[config.mk]
export PLATFORM = ihp-sg13g2
export DESIGN_NAME = lsu_flat
export DESIGN_NICKNAME = d
export VERILOG_FILES = /design/src/rtl/lsu_if.sv /design/src/rtl/lsu.sv /design/src/flat_wrapper.sv
export SDC_FILE = /design/constraint.sdc
export NUM_CORES = 1
export LEC_CHECK = 0
export BUFFER_PORTS_ARGS = -buffer_cell sg13g2_buf_2
export CAP_MARGIN = 25
export CORE_AREA = 25 25 245 139
export DETAILED_ROUTE_END_ITERATION = 16
export DIE_AREA = 0 0 270 164
export GPL_ROUTABILITY_DRIVEN = 0
export MAX_ROUTING_LAYER = Metal4
export PLACE_DENSITY = 0.79
export SLEW_MARGIN = 20
export SYNTH_ARGS = -nofsm -noshare
export SYNTH_HDL_FRONTEND = slang
export SYNTH_SLANG_ARGS = --single-unit
export TNS_END_PERCENT = 100
[constraint.sdc]
create_clock -name clk -period 1 [get_ports clk]
set_input_delay 0 -clock clk [delete_from_list [all_inputs] [get_ports clk]]
set_output_delay 0 -clock clk [all_outputs]
set_load 0.01 [all_outputs]
[src/rtl/lsu_if.sv]
// Bundle of every core-side and bus-side signal of the load/store unit.
// master = the LSU itself, slave = the core plus data memory around it.
interface lsu_if;
  // Every valid/ready pair transfers on a rising edge where both are high.
  // A valid that is raised stays up with its payload stable until that
  // edge. bus_rvalid has no ready: it is a single-cycle pulse per accepted beat.
  logic        req_valid;
  logic        req_ready;
  logic        req_store;
  logic [2:0]  req_funct3;
  logic [31:0] req_addr;
  logic [31:0] req_wdata;
  logic        resp_valid;
  logic [31:0] resp_rdata;
  logic        resp_err;
  logic        bus_valid;
  logic        bus_ready;
  logic        bus_we;
  logic [31:0] bus_addr;
  logic [31:0] bus_wdata;
  logic [3:0]  bus_wstrb;
  logic        bus_rvalid;
  logic [31:0] bus_rdata;

  modport master (
    input  req_valid, req_store, req_funct3, req_addr, req_wdata,
    input  bus_ready, bus_rvalid, bus_rdata,
    output req_ready, resp_valid, resp_rdata, resp_err,
    output bus_valid, bus_we, bus_addr, bus_wdata, bus_wstrb
  );

  modport slave (
    output req_valid, req_store, req_funct3, req_addr, req_wdata,
    output bus_ready, bus_rvalid, bus_rdata,
    input  req_ready, resp_valid, resp_rdata, resp_err,
    input  bus_valid, bus_we, bus_addr, bus_wdata, bus_wstrb
  );
endinterface

[src/rtl/lsu.sv]
// Load/store unit: byte-addressed core requests to word-aligned bus beats.
// Define LSU_MISALIGNED_EN to split misaligned accesses into two beats.
module lsu (
  input  logic       clk,
  input  logic       rst_n,
  lsu_if.master      io,
  output logic [2:0] dbg_state
);

  // Encoding is fixed for both builds so dbg_state decodes the same way;
  // ISSUE1/WAIT1 are unreachable unless the split feature is enabled.
  typedef enum logic [2:0] {
    IDLE   = 3'd0,
    ISSUE0 = 3'd1,
    WAIT0  = 3'd2,
    ISSUE1 = 3'd3,
    WAIT1  = 3'd4,
    RESP   = 3'd5
  } state_t;

  state_t      state, state_nx;
  logic        store_q;
  logic [2:0]  f3_q;
  logic [31:0] addr_q;
  logic [31:0] wdata_q;
  logic [31:0] lo_q;
  logic        err_q;
`ifdef LSU_MISALIGNED_EN
  logic [31:0] hi_q;
  logic        mis_q;
  logic [63:0] ld_pair;
`endif

  logic        req_err;
  logic [1:0]  a_q;
  logic [3:0]  mask_q;
  logic [31:0] word_q;
  logic [31:0] ld_sh;
  logic [31:0] ld_ext;

  function automatic logic [2:0] size_of(input logic [1:0] sz);
    case (sz)
      2'b00:   return 3'd1;
      2'b01:   return 3'd2;
      default: return 3'd4;
    endcase
  endfunction

  function automatic logic [3:0] mask_of(input logic [1:0] sz);
    case (sz)
      2'b00:   return 4'b0001;
      2'b01:   return 4'b0011;
      default: return 4'b1111;
    endcase
  endfunction

  function automatic logic is_illegal(input logic st, input logic [2:0] f3);
    if (st) return (f3 > 3'd2);
    return (f3 == 3'd3) || (f3 == 3'd6) || (f3 == 3'd7);
  endfunction

  function automatic logic is_mis(input logic [1:0] a, input logic [1:0] sz);
    return ({1'b0, a} + size_of(sz)) > 3'd4;
  endfunction

  // Errors are decided at acceptance so they never touch the bus.
  always_comb begin
`ifdef LSU_MISALIGNED_EN
    req_err = is_illegal(io.req_store, io.req_funct3);
`else
    req_err = is_illegal(io.req_store, io.req_funct3) ||
              is_mis(io.req_addr[1:0], io.req_funct3[1:0]);
`endif
  end

  always_ff @(posedge clk) begin
    if (!rst_n) begin
      state   <= IDLE;
      store_q <= 1'b0;
      f3_q    <= 3'd0;
      addr_q  <= 32'd0;
      wdata_q <= 32'd0;
      lo_q    <= 32'd0;
      err_q   <= 1'b0;
`ifdef LSU_MISALIGNED_EN
      hi_q    <= 32'd0;
`endif
    end else begin
      state <= state_nx;
      if (state == IDLE && io.req_valid) begin
        store_q <= io.req_store;
        f3_q    <= io.req_funct3;
        addr_q  <= io.req_addr;
        wdata_q <= io.req_wdata;
        err_q   <= req_err;
      end
      if (state == WAIT0 && io.bus_rvalid) lo_q <= io.bus_rdata;
`ifdef LSU_MISALIGNED_EN
      if (state == WAIT1 && io.bus_rvalid) hi_q <= io.bus_rdata;
`endif
    end
  end

  assign a_q    = addr_q[1:0];
  assign mask_q = mask_of(f3_q[1:0]);
  assign word_q = {addr_q[31:2], 2'b00};

  // Load data: pick n bytes starting at lane a, spanning into the high word.
  always_comb begin
`ifdef LSU_MISALIGNED_EN
    mis_q   = is_mis(a_q, f3_q[1:0]);
    ld_pair = {hi_q, lo_q};
    ld_sh   = ld_pair[{a_q, 3'b000} +: 32];
`else
    ld_sh   = lo_q >> {a_q, 3'b000};
`endif
    case (f3_q)
      3'b000:  ld_ext = {{24{ld_sh[7]}}, ld_sh[7:0]};
      3'b001:  ld_ext = {{16{ld_sh[15]}}, ld_sh[15:0]};
      3'b100:  ld_ext = {24'd0, ld_sh[7:0]};
      3'b101:  ld_ext = {16'd0, ld_sh[15:0]};
      default: ld_ext = ld_sh;
    endcase
  end

  always_comb begin
    state_nx      = state;
    io.req_ready  = 1'b0;
    io.resp_valid = 1'b0;
    io.resp_rdata = 32'd0;
    io.resp_err   = 1'b0;
    io.bus_valid  = 1'b0;
    io.bus_we     = 1'b0;
    io.bus_addr   = 32'd0;
    io.bus_wdata  = 32'd0;
    io.bus_wstrb  = 4'd0;
    case (state)
      IDLE: begin
        io.req_ready = 1'b1;
        if (io.req_valid) state_nx = req_err ? RESP : ISSUE0;
      end
      ISSUE0: begin
        io.bus_valid = 1'b1;
        io.bus_we    = store_q;
        io.bus_addr  = word_q;
        if (store_q) begin
          io.bus_wstrb = mask_q << a_q;
          io.bus_wdata = wdata_q << {a_q, 3'b000};
        end
        if (io.bus_ready) state_nx = WAIT0;
      end
      WAIT0: begin
`ifdef LSU_MISALIGNED_EN
        if (io.bus_rvalid) state_nx = mis_q ? ISSUE1 : RESP;
`else
        if (io.bus_rvalid) state_nx = RESP;
`endif
      end
`ifdef LSU_MISALIGNED_EN
      ISSUE1: begin
        // Second beat carries the bytes that spilled past the word boundary.
        io.bus_valid = 1'b1;
        io.bus_we    = store_q;
        io.bus_addr  = {addr_q[31:2] + 30'd1, 2'b00};
        if (store_q) begin
          io.bus_wstrb = mask_q >> (3'd4 - {1'b0, a_q});
          io.bus_wdata = wdata_q >> {3'd4 - {1'b0, a_q}, 3'b000};
        end
        if (io.bus_ready) state_nx = WAIT1;
      end
      WAIT1: begin
        if (io.bus_rvalid) state_nx = RESP;
      end
`endif
      RESP: begin
        io.resp_valid = 1'b1;
        io.resp_err   = err_q;
        io.resp_rdata = (err_q || store_q) ? 32'd0 : ld_ext;
        state_nx      = IDLE;
      end
      default: state_nx = IDLE;
    endcase
  end

  assign dbg_state = state;

endmodule
[src/flat_wrapper.sv]
// flat-port wrapper written by rule: the top's interface ports become plain ports
module lsu_flat 
  (clk, rst_n, dbg_state, io_req_valid, io_req_store, io_req_funct3, io_req_addr, io_req_wdata, io_bus_ready, io_bus_rvalid, io_bus_rdata, io_req_ready, io_resp_valid, io_resp_rdata, io_resp_err, io_bus_valid, io_bus_we, io_bus_addr, io_bus_wdata, io_bus_wstrb);
  lsu_if io_i ();
  input  logic clk;
  input  logic rst_n;
  output logic [2:0] dbg_state;
  input wire logic [$bits(io_i.req_valid)-1:0] io_req_valid;
  input wire logic [$bits(io_i.req_store)-1:0] io_req_store;
  input wire logic [$bits(io_i.req_funct3)-1:0] io_req_funct3;
  input wire logic [$bits(io_i.req_addr)-1:0] io_req_addr;
  input wire logic [$bits(io_i.req_wdata)-1:0] io_req_wdata;
  input wire logic [$bits(io_i.bus_ready)-1:0] io_bus_ready;
  input wire logic [$bits(io_i.bus_rvalid)-1:0] io_bus_rvalid;
  input wire logic [$bits(io_i.bus_rdata)-1:0] io_bus_rdata;
  output wire logic [$bits(io_i.req_ready)-1:0] io_req_ready;
  output wire logic [$bits(io_i.resp_valid)-1:0] io_resp_valid;
  output wire logic [$bits(io_i.resp_rdata)-1:0] io_resp_rdata;
  output wire logic [$bits(io_i.resp_err)-1:0] io_resp_err;
  output wire logic [$bits(io_i.bus_valid)-1:0] io_bus_valid;
  output wire logic [$bits(io_i.bus_we)-1:0] io_bus_we;
  output wire logic [$bits(io_i.bus_addr)-1:0] io_bus_addr;
  output wire logic [$bits(io_i.bus_wdata)-1:0] io_bus_wdata;
  output wire logic [$bits(io_i.bus_wstrb)-1:0] io_bus_wstrb;
  assign io_i.req_valid = io_req_valid;
  assign io_i.req_store = io_req_store;
  assign io_i.req_funct3 = io_req_funct3;
  assign io_i.req_addr = io_req_addr;
  assign io_i.req_wdata = io_req_wdata;
  assign io_i.bus_ready = io_bus_ready;
  assign io_i.bus_rvalid = io_bus_rvalid;
  assign io_i.bus_rdata = io_bus_rdata;
  assign io_req_ready = io_i.req_ready;
  assign io_resp_valid = io_i.resp_valid;
  assign io_resp_rdata = io_i.resp_rdata;
  assign io_resp_err = io_i.resp_err;
  assign io_bus_valid = io_i.bus_valid;
  assign io_bus_we = io_i.bus_we;
  assign io_bus_addr = io_i.bus_addr;
  assign io_bus_wdata = io_i.bus_wdata;
  assign io_bus_wstrb = io_i.bus_wstrb;
  lsu u_core (.clk(clk), .rst_n(rst_n), .io(io_i), .dbg_state(dbg_state));
endmodule
# Yosys cells after proc, flatten, opt, wreduce, memory -nomap -nowiden
# Index checks and enable logic that the tools add are counted.
[op_classes] addsub=1 magnitude_cmp=2 eq_ne=14 shifts=3 n_mux=23 n_reduce_logical=11
[ops] operator="two-way mux 32 bit" count=5
[ops] operator="case mux 32 bit (4 select lines)" count=1
[ops] operator="left shift 32 x 5 -> 32 bit" count=1
[ops] operator="right shift 32 x 5 -> 32 bit" count=1
[ops] operator="equality test 3 bit (second input constant)" count=5
[ops] operator="two-way mux 3 bit" count=4
[ops] operator="case mux 3 bit (3 select lines)" count=1
[ops] operator="two-way mux 1 bit" count=8
[ops] operator="two-way mux 4 bit" count=2
[ops] operator="case mux 4 bit (2 select lines)" count=1
[ops] operator="equality test 3 x 1 -> 1 bit (second input constant)" count=2
[ops] operator="equality test 3 x 2 -> 1 bit (second input constant)" count=2
[ops] operator="zero test 3 bit" count=2
[ops] operator="inequality test 2 bit (second input constant)" count=3
[ops] operator="case mux 3 bit (2 select lines)" count=1
[ops] operator="equality test 2 x 1 -> 1 bit (second input constant)" count=2
[ops] operator="zero test 2 bit" count=2
[ops] operator="logical OR 1 bit" count=4
[ops] operator="left shift 4 x 2 -> 4 bit" count=1
[ops] operator="adder 2 x 3 -> 3 bit" count=1
[ops] operator="greater-than comparator 3 x 2 -> 1 bit (second input constant)" count=1
[ops] operator="greater-than comparator 3 bit (second input constant)" count=1
[ops] operator="AND reduction 3 bit" count=1
[ops] operator="logical AND 1 bit" count=2
[totals] regBits=104 inputBits=105 output_inout_bits=108 elab_cells=61

# Logic depth before layout (Yosys ltp)
# Gate-level depths: netlist (run 1).
[logic_depth] word_depth=8 ltp_mapped=9 depth_no_buf=4

# Worst setup path after synthesis (run 1)
# OpenSTA, ideal clock, no wires.
[synth_timing] path_type="register -> register" start="register u_core.state[1], in the netlist u_core.dbg_state[1]" end="register u_core.lo_q[25]" arrival_ps=957 slack_ps=-74 path_stages_with_launch=7 n_path_buf=2 cell_sequence="dfrbpq_1 > buf_16 > nand2_1 > nor3_2 > buf_1 > mux2_1 > and2_1"
[synth_via] elab_chain_len=2
[synth_lines] element="start, declared" line="lsu.sv:21" text="state_t state, state_nx;"
[synth_lines] element="start signal, assigned" line="lsu.sv:89" text="state <= state_nx;"
[synth_lines] element="equality test 3 x 2 -> 1 bit" line="lsu.sv:97" text="if (state == WAIT0 && io.bus_rvalid) lo_q <= io.bus_rdata;"
[synth_lines] element="logical AND 1 bit" line="lsu.sv:97"
[synth_lines] element="end signal, assigned" line="lsu.sv:97"
[synth_lines] element="end, declared" line="lsu.sv:26" text="logic [31:0] lo_q;"
# Every way passes these cells.
# A chain may end at the register's enable or synchronous reset.

# Final worst setup path (run 1)
[layout_timing] start="register u_core.addr_q[1]" end="output port io_resp_rdata[2]"
[layout_via] elab_chain_len=4
[layout_lines] element="start, declared" line="lsu.sv:24" text="logic [31:0] addr_q;"
[layout_lines] element="start signal, assigned" line="lsu.sv:93" text="addr_q <= io.req_addr;"
[layout_lines] element="right shift 32 x 5 -> 32 bit" line="lsu.sv:115" text="ld_sh = lo_q >> {a_q, 3'b000};"
[layout_lines] element="case mux 32 bit (4 select lines)" line="lsu.sv:117" text="case (f3_q)"
[layout_lines] element="two-way mux 32 bit" line="lsu.sv:178" text="io.resp_rdata = (err_q || store_q) ? 32'd0 : ld_ext;"
[layout_lines] element="two-way mux 32 bit" line="lsu.sv:137" text="case (state)"
[layout_lines] element="end, declared" line="flat_wrapper.sv:18" text="output wire logic [$bits(io_i.resp_rdata)-1:0] io_resp_rdata;"
# Every way passes these cells.

==> run_results.csv, run 1 <==
group,metric,value,unit
die,rows,29,
synthesis,synthMuxAreaShare,9.72,%
finish,drive_gt1_share,33.0,%
synthesis,synth_seq_cells,104,
grt,overflow,0,
timing,rsz0062_at_grt,"yes",
synthesis,yosysWarnings,1,
place,hpwl,25.4,mm
finish,layout.nets,1364,
power,vdd_ir_drop_max,28.6,mV
route,vias,7521,
critical_path,cp_max_fo,6,
synthesis,ys_seq_area_share,45.4,%
timing,final-hold-violation-count,0,
synthesis,netlist_area,0.0112,sq mm
critical_path,timing.critical_path.mode_cell,"buf_16",
power,leakage,553,nW
finish,instances_no_fill,1265,
critical_path,path_class,"register to output pin",
grt,grt_pass1_wl,52.2,mm
grt,grt_pass1_vias,7106,
synthesis,synth-xor-area-share,0,%
grt,antenna_found_initial,0,
grt,grt_max_degree,17,
timing,setup_viol,195,
place,placed_cells_incl_taps,1104,
synthesis,synth_compound_area_share,13.3,%
place,placed_cell_area,0.0146,sq mm
synthesis,synth_ff_type,"dfrbpq_1",
critical_path,cp_cell_sequence,"buf_8 -> buf_16 -> buf_16 -> buf_4 -> mux2_1 -> nand2_2 -> o21ai_1 -> nor2b_2 -> buf_2",
synthesis,syn_avg_cell_area,15.3,sq um
grt,metal2_usage,30.3,%
timing,max_freq,724,MHz
route,wirelength,37.6,mm
die,ioPinCount,213,
synthesis,netlist_instances,733,
route,drt_iter0_markers,636,
clock_tree,htreeDepth,4,
finish,final_util,77.5,%
timing,holdWs,0.148,ns
outcome,violations,"fanout limit, setup timing",
outcome,status,"complete, but fails checks",
finish,stdcell_area,0.0186,sq mm
min_path,min_to,"u_core.wdata_q[23]",
synthesis,yosysUniqueCellTypes,28,
die,core_area,0.0240,sq mm
grt,grt.busiest_layer,"Metal2",
critical_path,r2r-start,"u_core.dbg_state[1]",
critical_path,critPathCaptureType,"output pin",
clock_tree,clk_latency,0.29,ns
die,die_w,270,um
route,drc_errors,0,
critical_path,startpoint_type,"register",
die,n_tap_cell,0,
die,start_util,46.7,%
route,drt_pass1_iterations,5,
critical_path,max_stage_delay,0.23,ns
timing,fin_skew,0.00346,ns
clock_tree,numClockSinks,104,
finish,syn2layout_area_growth,66.1,%
grt,grtUsagemetal4,0.439,%
min_path,hold_depth,6,
critical_path,r2r_slack,-0.16,ns
min_path,hp-start,"io_req_valid",
grt,use_metal3,12.2,%
route,detail-route-antenna-nets,0,
synthesis,synth-simple-area-share,25.4,%
run,cap_viol_max_count,0,
critical_path,reg2reg_to,"u_core.lo_q[7]",
timing,min_period,1.38,ns
grt,grt_usage,14.1,%
timing,timing.final.crit_share,138,%
clock_tree,clockBufferDepth,2,
critical_path,crit_arrival,1.38,ns
clock_tree,cts.clk_slew.worst_paths,0.03,ns
timing,relSlewSlack,91.5,%
clock_tree,cts_tree,"built",
die,die-area,0.0443,sq mm
finish,antenna_cells,0,
timing,worst_slew_pin_slew,0.212,ns
timing,setup_ws,-0.382,ns
synthesis,synth_comb_area_leader,"simple AND/OR/NAND/NOR gates",
timing,drv_slew,0,
min_path,hold_class,"primary input to register",
power,powerDensity,634,mW/mm^2
critical_path,ff2ff_path_depth,8,
route,drt-wirelength-per-cell,29.7,um
critical_path,slowest_stage,"dfrbpq_2",
clock_tree,cts_made_buffers,17,
die,die_y,164,um
timing,fin_tns_setup,-32.88,ns
place,portBuffers,210,
critical_path,crit_required,1.00,ns
route,drt-vias-per-instance,5.95,
clock_tree,clockRootBuffer,"buf_8",
timing,fanout_violations,1,
## flip-flops by register name, indices dropped and copies added, names as in the netlist
signal            count
u_core.addr_q        32
u_core.dbg_state      3
u_core.err_q          1
u_core.f3_q           3
u_core.lo_q          32
u_core.store_q        1
u_core.wdata_q       32
## critical path, delay by kind of cell, from the launching register on
kind / cells / cell delay [ns]
muxes: 1 / 0.15
AOI/OAI and AO/OA: 1 / 0.07
buffers and inverters: 5 / 0.43
and+or+nand+nor: 2 / 0.21
DFF: 1 / 0.23
## stage by stage
step	power [mW]	setup WS (ns)
global route	12.2	-0.472
floorplan	6.84	0.000676
CTS	11.5	-0.304
finish	11.8	-0.382
global placement	7.38	-0.0429
detailed placement	7.42	-0.0842
## layout make-up
| cell class | count | area (sq um) |
|---|---|---|
| Fill cell | 858 | 5410 |
| Tie cell | 106 | 769 |
| Clock buffer | 17 | 749 |
| Multi-Input combinational cell | 549 | 5730 |
| Inverter | 6 | 41.7 |
| Timing Repair Buffer | 475 | 6200 |
| Sequential cell | 104 | 5100 |
| Clock inverter | 8 | 43.5 |
## layer usage
layer   wire length, um  vias to the layer above  share of wire, %
Metal5                0                        -                 0
Metal1                -                     3521                 -
Metal2            21400                     3487                57
Metal4             3830                        0                10
Metal3            12300                      513                33
## cells in the final DEF (no fill, tap or decap), types with 56 or more instances in the layout
cell type	instances
a21oi_1	94
and2_1	73
buf_1	56
buf_2	242
dfrbpq_1	99
dlygate4sd3_1	103
mux2_1	58
nand2_1	76
nand3_1	70
tiehi	104
## repair_timing
action,CTS,global route
pin swaps,13,31
hold buffers,103,0
setup endpoints to repair,164,199
endpoints found under the hold margin,104,0
setup buffers,16,20
resized for setup,79,113
## synth_stat cells, types with 6 or more instances
cell type,instances,area (sq um)
nor2b_1,34,308
o21ai_1,20,181
and2_1,75,680
inv_1,6,32.7
a21oi_1,105,953
nand2_1,87,631
buf_1,51,370
a21o_1,17,216
mux2_1,58,1050
dfrbpq_1,104,5090
nand2b_1,9,81.6
nand3_1,70,635
nor3_1,12,109
buf_2,16,145
nor2_1,42,305
a22oi_1,10,108
## cells by family (layout without fill, tap and decap cells)
logic type,after synthesis,after routing
AND/OR/NAND/NOR,336,336
multiplexers,59,59
flip-flops,104,104
buffers and inverters,78,506
other,2,106
AO/OA/AOI/OAI,154,154
## where the power goes
part	switching, mW	total, mW	internal (mW)
registers	0.127	6.06	5.93
logic	0.903	2.06	1.16
clock network	1.29	3.71	2.42
## worst max-delay path by stage
| stage | start | cells after the start | end |
|---|---|---|---|
| floorplan | u_core.dbg_state[1] | 6 | u_core.lo_q[23] |
| global placement | u_core.addr_q[1] | 7 | io_resp_rdata[22] |
| detailed placement | u_core.addr_q[1] | 7 | io_resp_rdata[22] |
| CTS | u_core.addr_q[1] | 6 | io_resp_rdata[18] |
| global route | u_core.addr_q[1] | 9 | io_resp_rdata[2] |
| finish | u_core.addr_q[1] | 9 | io_resp_rdata[2] |
Note: power is estimated with default switching activity, not from simulation.
==> inputs of run 2 (changes only) <==
PLACE_DENSITY = 0.76   (was 0.79)
SKIP_CTS_REPAIR_TIMING = 1   (was not set)
clock period = 1.7 ns   (was 1 ns; I/O delays follow)
==> run 2 against run 1 <==
Effect of this change:
- the run ends with fanout limit unresolved
- clock skew about the same
- combinational power fell by 58%
- count of clock-buffer cells in the layout did not move
- sequential power is 41% lower
- via count is 9.1% lower
- routed wire length fell by 12%
==> run_results.csv, run 2 (synthesis gave the netlist of run 1 again) <==
group,metric,value,unit
outcome,status,"complete, but fails checks",
outcome,violations,"fanout limit",
timing,fin_skew,0.00342,ns
critical_path,cp_cell_sequence,"buf_2 -> nor2b_1 -> a22oi_1 -> a21oi_2 -> buf_1 -> a21o_1 -> buf_2",
route,drt-vias-per-instance,5.68,
critical_path,slowest_stage,"dfrbpq_1",
clock_tree,clockRootBuffer,"buf_8",
grt,grt_pass1_vias,6182,
min_path,hp-start,"io_req_valid",
clock_tree,clk_latency,0.29,ns
finish,layout.nets,1303,
grt,grt_usage,12.1,%
route,drt-wirelength-per-cell,27.4,um
critical_path,startpoint_type,"register",
die,core_area,0.0240,sq mm
die,ioPinCount,213,
grt,grt_max_degree,17,
clock_tree,numClockSinks,104,
finish,regArea,0.00509,sq mm
run,cap_viol_max_count,0,
die,n_tap_cell,0,
timing,final-hold-violation-count,0,
finish,top_regs,"u_core.addr_q x32, u_core.lo_q x32, u_core.wdata_q x32",
route,wirelength,32.9,mm
route,vias,6835,
route,drt_pass1_iterations,5,
place,portBuffers,210,
place,placed_cell_area,0.0140,sq mm
clock_tree,htreeDepth,4,
timing,min_period,1.61,ns
die,die-area,0.0443,sq mm
clock_tree,clockBufferDepth,2,
place,hpwl,24.7,mm
route,drt_iter0_markers,535,
die,rows,29,
timing,fanout_violations,1,
finish,fillers,1148,
timing,holdWs,0.233,ns
finish,final_common_cell,"buf_2",
finish,stdcell_area,0.0165,sq mm
min_path,hold_class,"primary input to register",
finish,drive_gt1_share,20.8,%
grt,antenna_found_initial,0,
timing,max_freq,619,MHz
critical_path,timing.critical_path.mode_cell,"buf_2",
critical_path,crit_start,"u_core.addr_q[0]",
grt,grt_pass1_wl,44.0,mm
power,vdd_ir_drop_max,9.22,mV
power,leakage,600,nW
critical_path,crit_required,1.70,ns
critical_path,critPathCaptureType,"output pin",
timing,worst_slew_pin_slew,0.344,ns
route,detail-route-antenna-nets,0,
critical_path,r2r-start,"u_core.dbg_state[1]",
timing,drv_slew,0,
die,die_w,270,um
die,die_y,164,um
critical_path,crit_arrival,1.61,ns
finish,layout_common_cells,"buf_2, a21oi_1, dfrbpq_1, tiehi, dlygate4sd3_1",
die,start_util,46.7,%
grt,overflow,0,
finish,antenna_cells,0,
finish,multi_input_area,0.00543,sq mm
timing,setup_viol,0,
critical_path,cp_max_fo,8,
route,drc_errors,0,
clock_tree,cts_made_buffers,17,
timing,rsz0062_at_grt,"no",
power,powerDensity,399,mW/mm^2
clock_tree,cts_tree,"built",
timing,relSlewSlack,86.3,%
timing,timing.final.crit_share,95.0,%
critical_path,max_stage_delay,0.27,ns
clock_tree,cts.clk_slew.worst_paths,0.03,ns
critical_path,path_class,"register to output pin",
finish,syn2layout_area_growth,47.3,%
run 2: final timing paths:
path | end | slack [ns] | depth (start not counted)
min | u_core.wdata_q[29] | 0.23 | 5
max reg2reg | u_core.wdata_q[4] | 0.17 | 6
max | io_resp_rdata[24] | 0.09 | 7
min reg2reg | u_core.addr_q[3] | 0.30 | 2
run 2: final cells by class:
cell class / count / share of cell area [%]
clock inverters: 8 / 0.263
flip-flops and latches: 104 / 30.8
repair buffers: 414 / 26.7
inverters: 6 / 0.197
clock buffers: 17 / 4.53
tie cells: 106 / 4.65
multi-input cells: 549 / 32.8
run 2: report_power, final:
part / switching [mW] / internal [mW]
combinational: 0.434 / 0.423
sequential: 0.0735 / 3.49
clock: 0.761 / 1.42
run 2: through the flow:
| step | setup slack [ns] | total power, mW | instances | TNS [ns] | utilization [%] |
|---|---|---|---|---|---|
| final | 0.0854 | 6.60 | 1204 | 0 | 68.8 |
| after global routing | 0.00224 | 6.81 | 1204 | 0 | 68.8 |
| after CTS | -0.0638 | 6.45 | 1097 | -0.467 | 61.5 |
| after detailed placement | 0.268 | 4.27 | 1072 | 0 | 58.2 |
| after global placement | 0.280 | 4.25 | 1072 | 0 | 58.2 |
| after floorplan | 0.626 | 4.02 | 837 | 0 | - |
run 2: critical path, delay by kind of cell, from the launching register on:
kind / cells / cell delay (ns)
AO/OA/AOI/OAI: 3 / 0.39
buffers and inverters: 3 / 0.46
flip-flops: 1 / 0.27
AND/OR/NAND/NOR: 1 / 0.19
run 2: metal layers:
layer,GRT usage [%],vias up,routed length (um)
Metal5,-,-,0
Metal4,0.669,0,2280
Metal3,11.4,324,11600
Metal2,24.3,3121,19100
Metal1,-,3390,-
==> inputs of run 3 (changes only) <==
PLACE_DENSITY = not set   (was 0.76)
PLACE_DENSITY_LB_ADDON = 0.3   (was not set)
==> run 3 against run 2 <==
Effect of this change:
- the flow still finishes with violations (fanout limit)
- fmax is 1.5% higher
- worst setup slack improved by 0.023 ns
- register-to-register slack worse by 0.06 ns
- count of clock-buffer cells in the layout stayed put
- combinational power is 1% higher
- routed wire length fell by 0.43%
- critical path depth down 1
- clock power about the same
- utilization is 0.21 points higher
==> run_results.csv, run 3 (synthesis gave the netlist of run 1 again) <==
group,metric,value,unit
timing,min_period,1.59,ns
finish,top_regs,"u_core.addr_q x32, u_core.lo_q x32, u_core.wdata_q x32",
grt,grt_pass1_vias,6264,
grt,overflow,0,
finish,layout_common_cells,"buf_2, a21oi_1, dlygate4sd3_1, tiehi, dfrbpq_1",
critical_path,cp_max_fo,7,
timing,fanout_violations,1,
place,portBuffers,210,
critical_path,ff2ff_path_depth,6,
route,detail-route-antenna-nets,0,
critical_path,startpoint_type,"register",
min_path,hp-start,"io_req_valid",
power,finalPower,6.59,mW
grt,grt_usage,12.3,%
route,vias,6790,
power,vdd_ir_drop_max,4.78,mV
critical_path,crit_start,"u_core.dbg_state[1]",
run,cap_viol_max_count,0,
place,placed_cells_incl_taps,1076,
critical_path,critPathCaptureType,"register",
timing,holdWs,0.152,ns
finish,stdcell_area,0.0166,sq mm
finish,antenna_cells,0,
die,ioPinCount,213,
route,drt_pass1_iterations,5,
finish,drive_gt1_share,20.4,%
place,placed_cell_area,0.0140,sq mm
route,drt_iter0_markers,489,
grt,antenna_found_initial,0,
critical_path,slowest_stage,"dlygate4sd3_1",
finish,instances_no_fill,1210,
clock_tree,cts.clk_slew.worst_paths,0.03,ns
timing,setup_viol,0,
die,n_tap_cell,0,
die,core_area,0.0240,sq mm
min_path,hold_class,"primary input to register",
die,rows,29,
critical_path,path_class,"register to register",
route,drt-wirelength-per-cell,27.1,um
outcome,status,"complete, but fails checks",
die,die_w,270,um
timing,rsz0062_at_grt,"no",
grt,grt_max_degree,17,
critical_path,crit_required,1.88,ns
critical_path,crit_arrival,1.77,ns
timing,fin_skew,0.00244,ns
timing,drv_slew,0,
timing,relSlewSlack,89.3,%
clock_tree,clockBufferDepth,2,
finish,syn2layout_area_growth,47.8,%
critical_path,max_stage_delay,0.37,ns
timing,timing.final.crit_share,93.6,%
grt,grt_pass1_wl,45.2,mm
finish,final_common_cell,"buf_2",
finish,layout.nets,1309,
timing,final-hold-violation-count,0,
die,start_util,46.7,%
route,route.metal4.wl,1.86,mm
die,die_y,164,um
clock_tree,numClockSinks,104,
route,drc_errors,0,
outcome,violations,"fanout limit",
route,wirelength,32.8,mm
place,hpwl,25.2,mm
power,powerDensity,397,mW/mm^2
timing,max_freq,628,MHz
clock_tree,htreeDepth,4,
route,wl_metal2,19.2,mm
clock_tree,cts_made_buffers,17,
clock_tree,clk_latency,0.30,ns
die,die-area,0.0443,sq mm
power,leakage,591,nW
route,drt-vias-per-instance,5.61,
route,metal3WireLength,11.7,mm
min_path,hold_depth,5,
finish,fillers,1167,
critical_path,cp_cell_sequence,"nand2_1 -> nor3_2 -> buf_1 -> mux2_1 -> and2_1 -> dlygate4sd3_1",
timing,worst_slew_pin_slew,0.268,ns
critical_path,r2r-start,"u_core.dbg_state[1]",
clock_tree,clockRootBuffer,"buf_8",
clock_tree,cts_tree,"built",
[run 3: layout make-up]
cell class / count / area, sq um / area share [%]
clock buffers: 17 / 749 / 4.52
clock inverters: 8 / 43.5 / 0.262
inverters: 6 / 32.7 / 0.197
multi-input cells: 549 / 5430 / 32.7
flip-flops and latches: 104 / 5100 / 30.7
tie cells: 106 / 769 / 4.64
repair buffers: 420 / 4470 / 26.9
[run 3: metrics by stage]
stage          worst slack (ns)  TNS [ns]  util (%)
6_report                  0.108         0      69.0
5_1_grt                  0.0198         0      69.0
4_1_cts                 -0.0142   -0.0188      61.6
3_5_place_dp              0.322         0      58.3
3_3_place_gp              0.384         0      58.3
2_1_floorplan             0.626         0         -
[run 3: metal layers]
layer   global-route usage, %  share of wire (%)  vias to the layer above
Metal5                      -                  0                        -
Metal4                  0.340                5.7                        0
Metal3                   11.8                 36                      295
Metal2                   25.0                 59                     3086
Metal1                      -                  -                     3409
[run 3: path summary, 6_finish.rpt]
check,slack (ns),to
min,0.15,u_core.f3_q[2]
min reg2reg,0.30,u_core.addr_q[2]
max,0.11,u_core.lo_q[31]
max reg2reg,0.11,u_core.lo_q[31]
[run 3: where the power goes]
group          switching [mW]  total, mW  internal, mW
Clock                   0.734       2.16          1.42
Combinational           0.436      0.867         0.430
Sequential             0.0757       3.56          3.49
[run 3: worst max-delay path, delay by kind of cell, from the launching register on]
kind          cells  cell delay, ns
buf+inv           2            0.56
flops             1            0.26
simple gates      3            0.47
mux               1            0.18
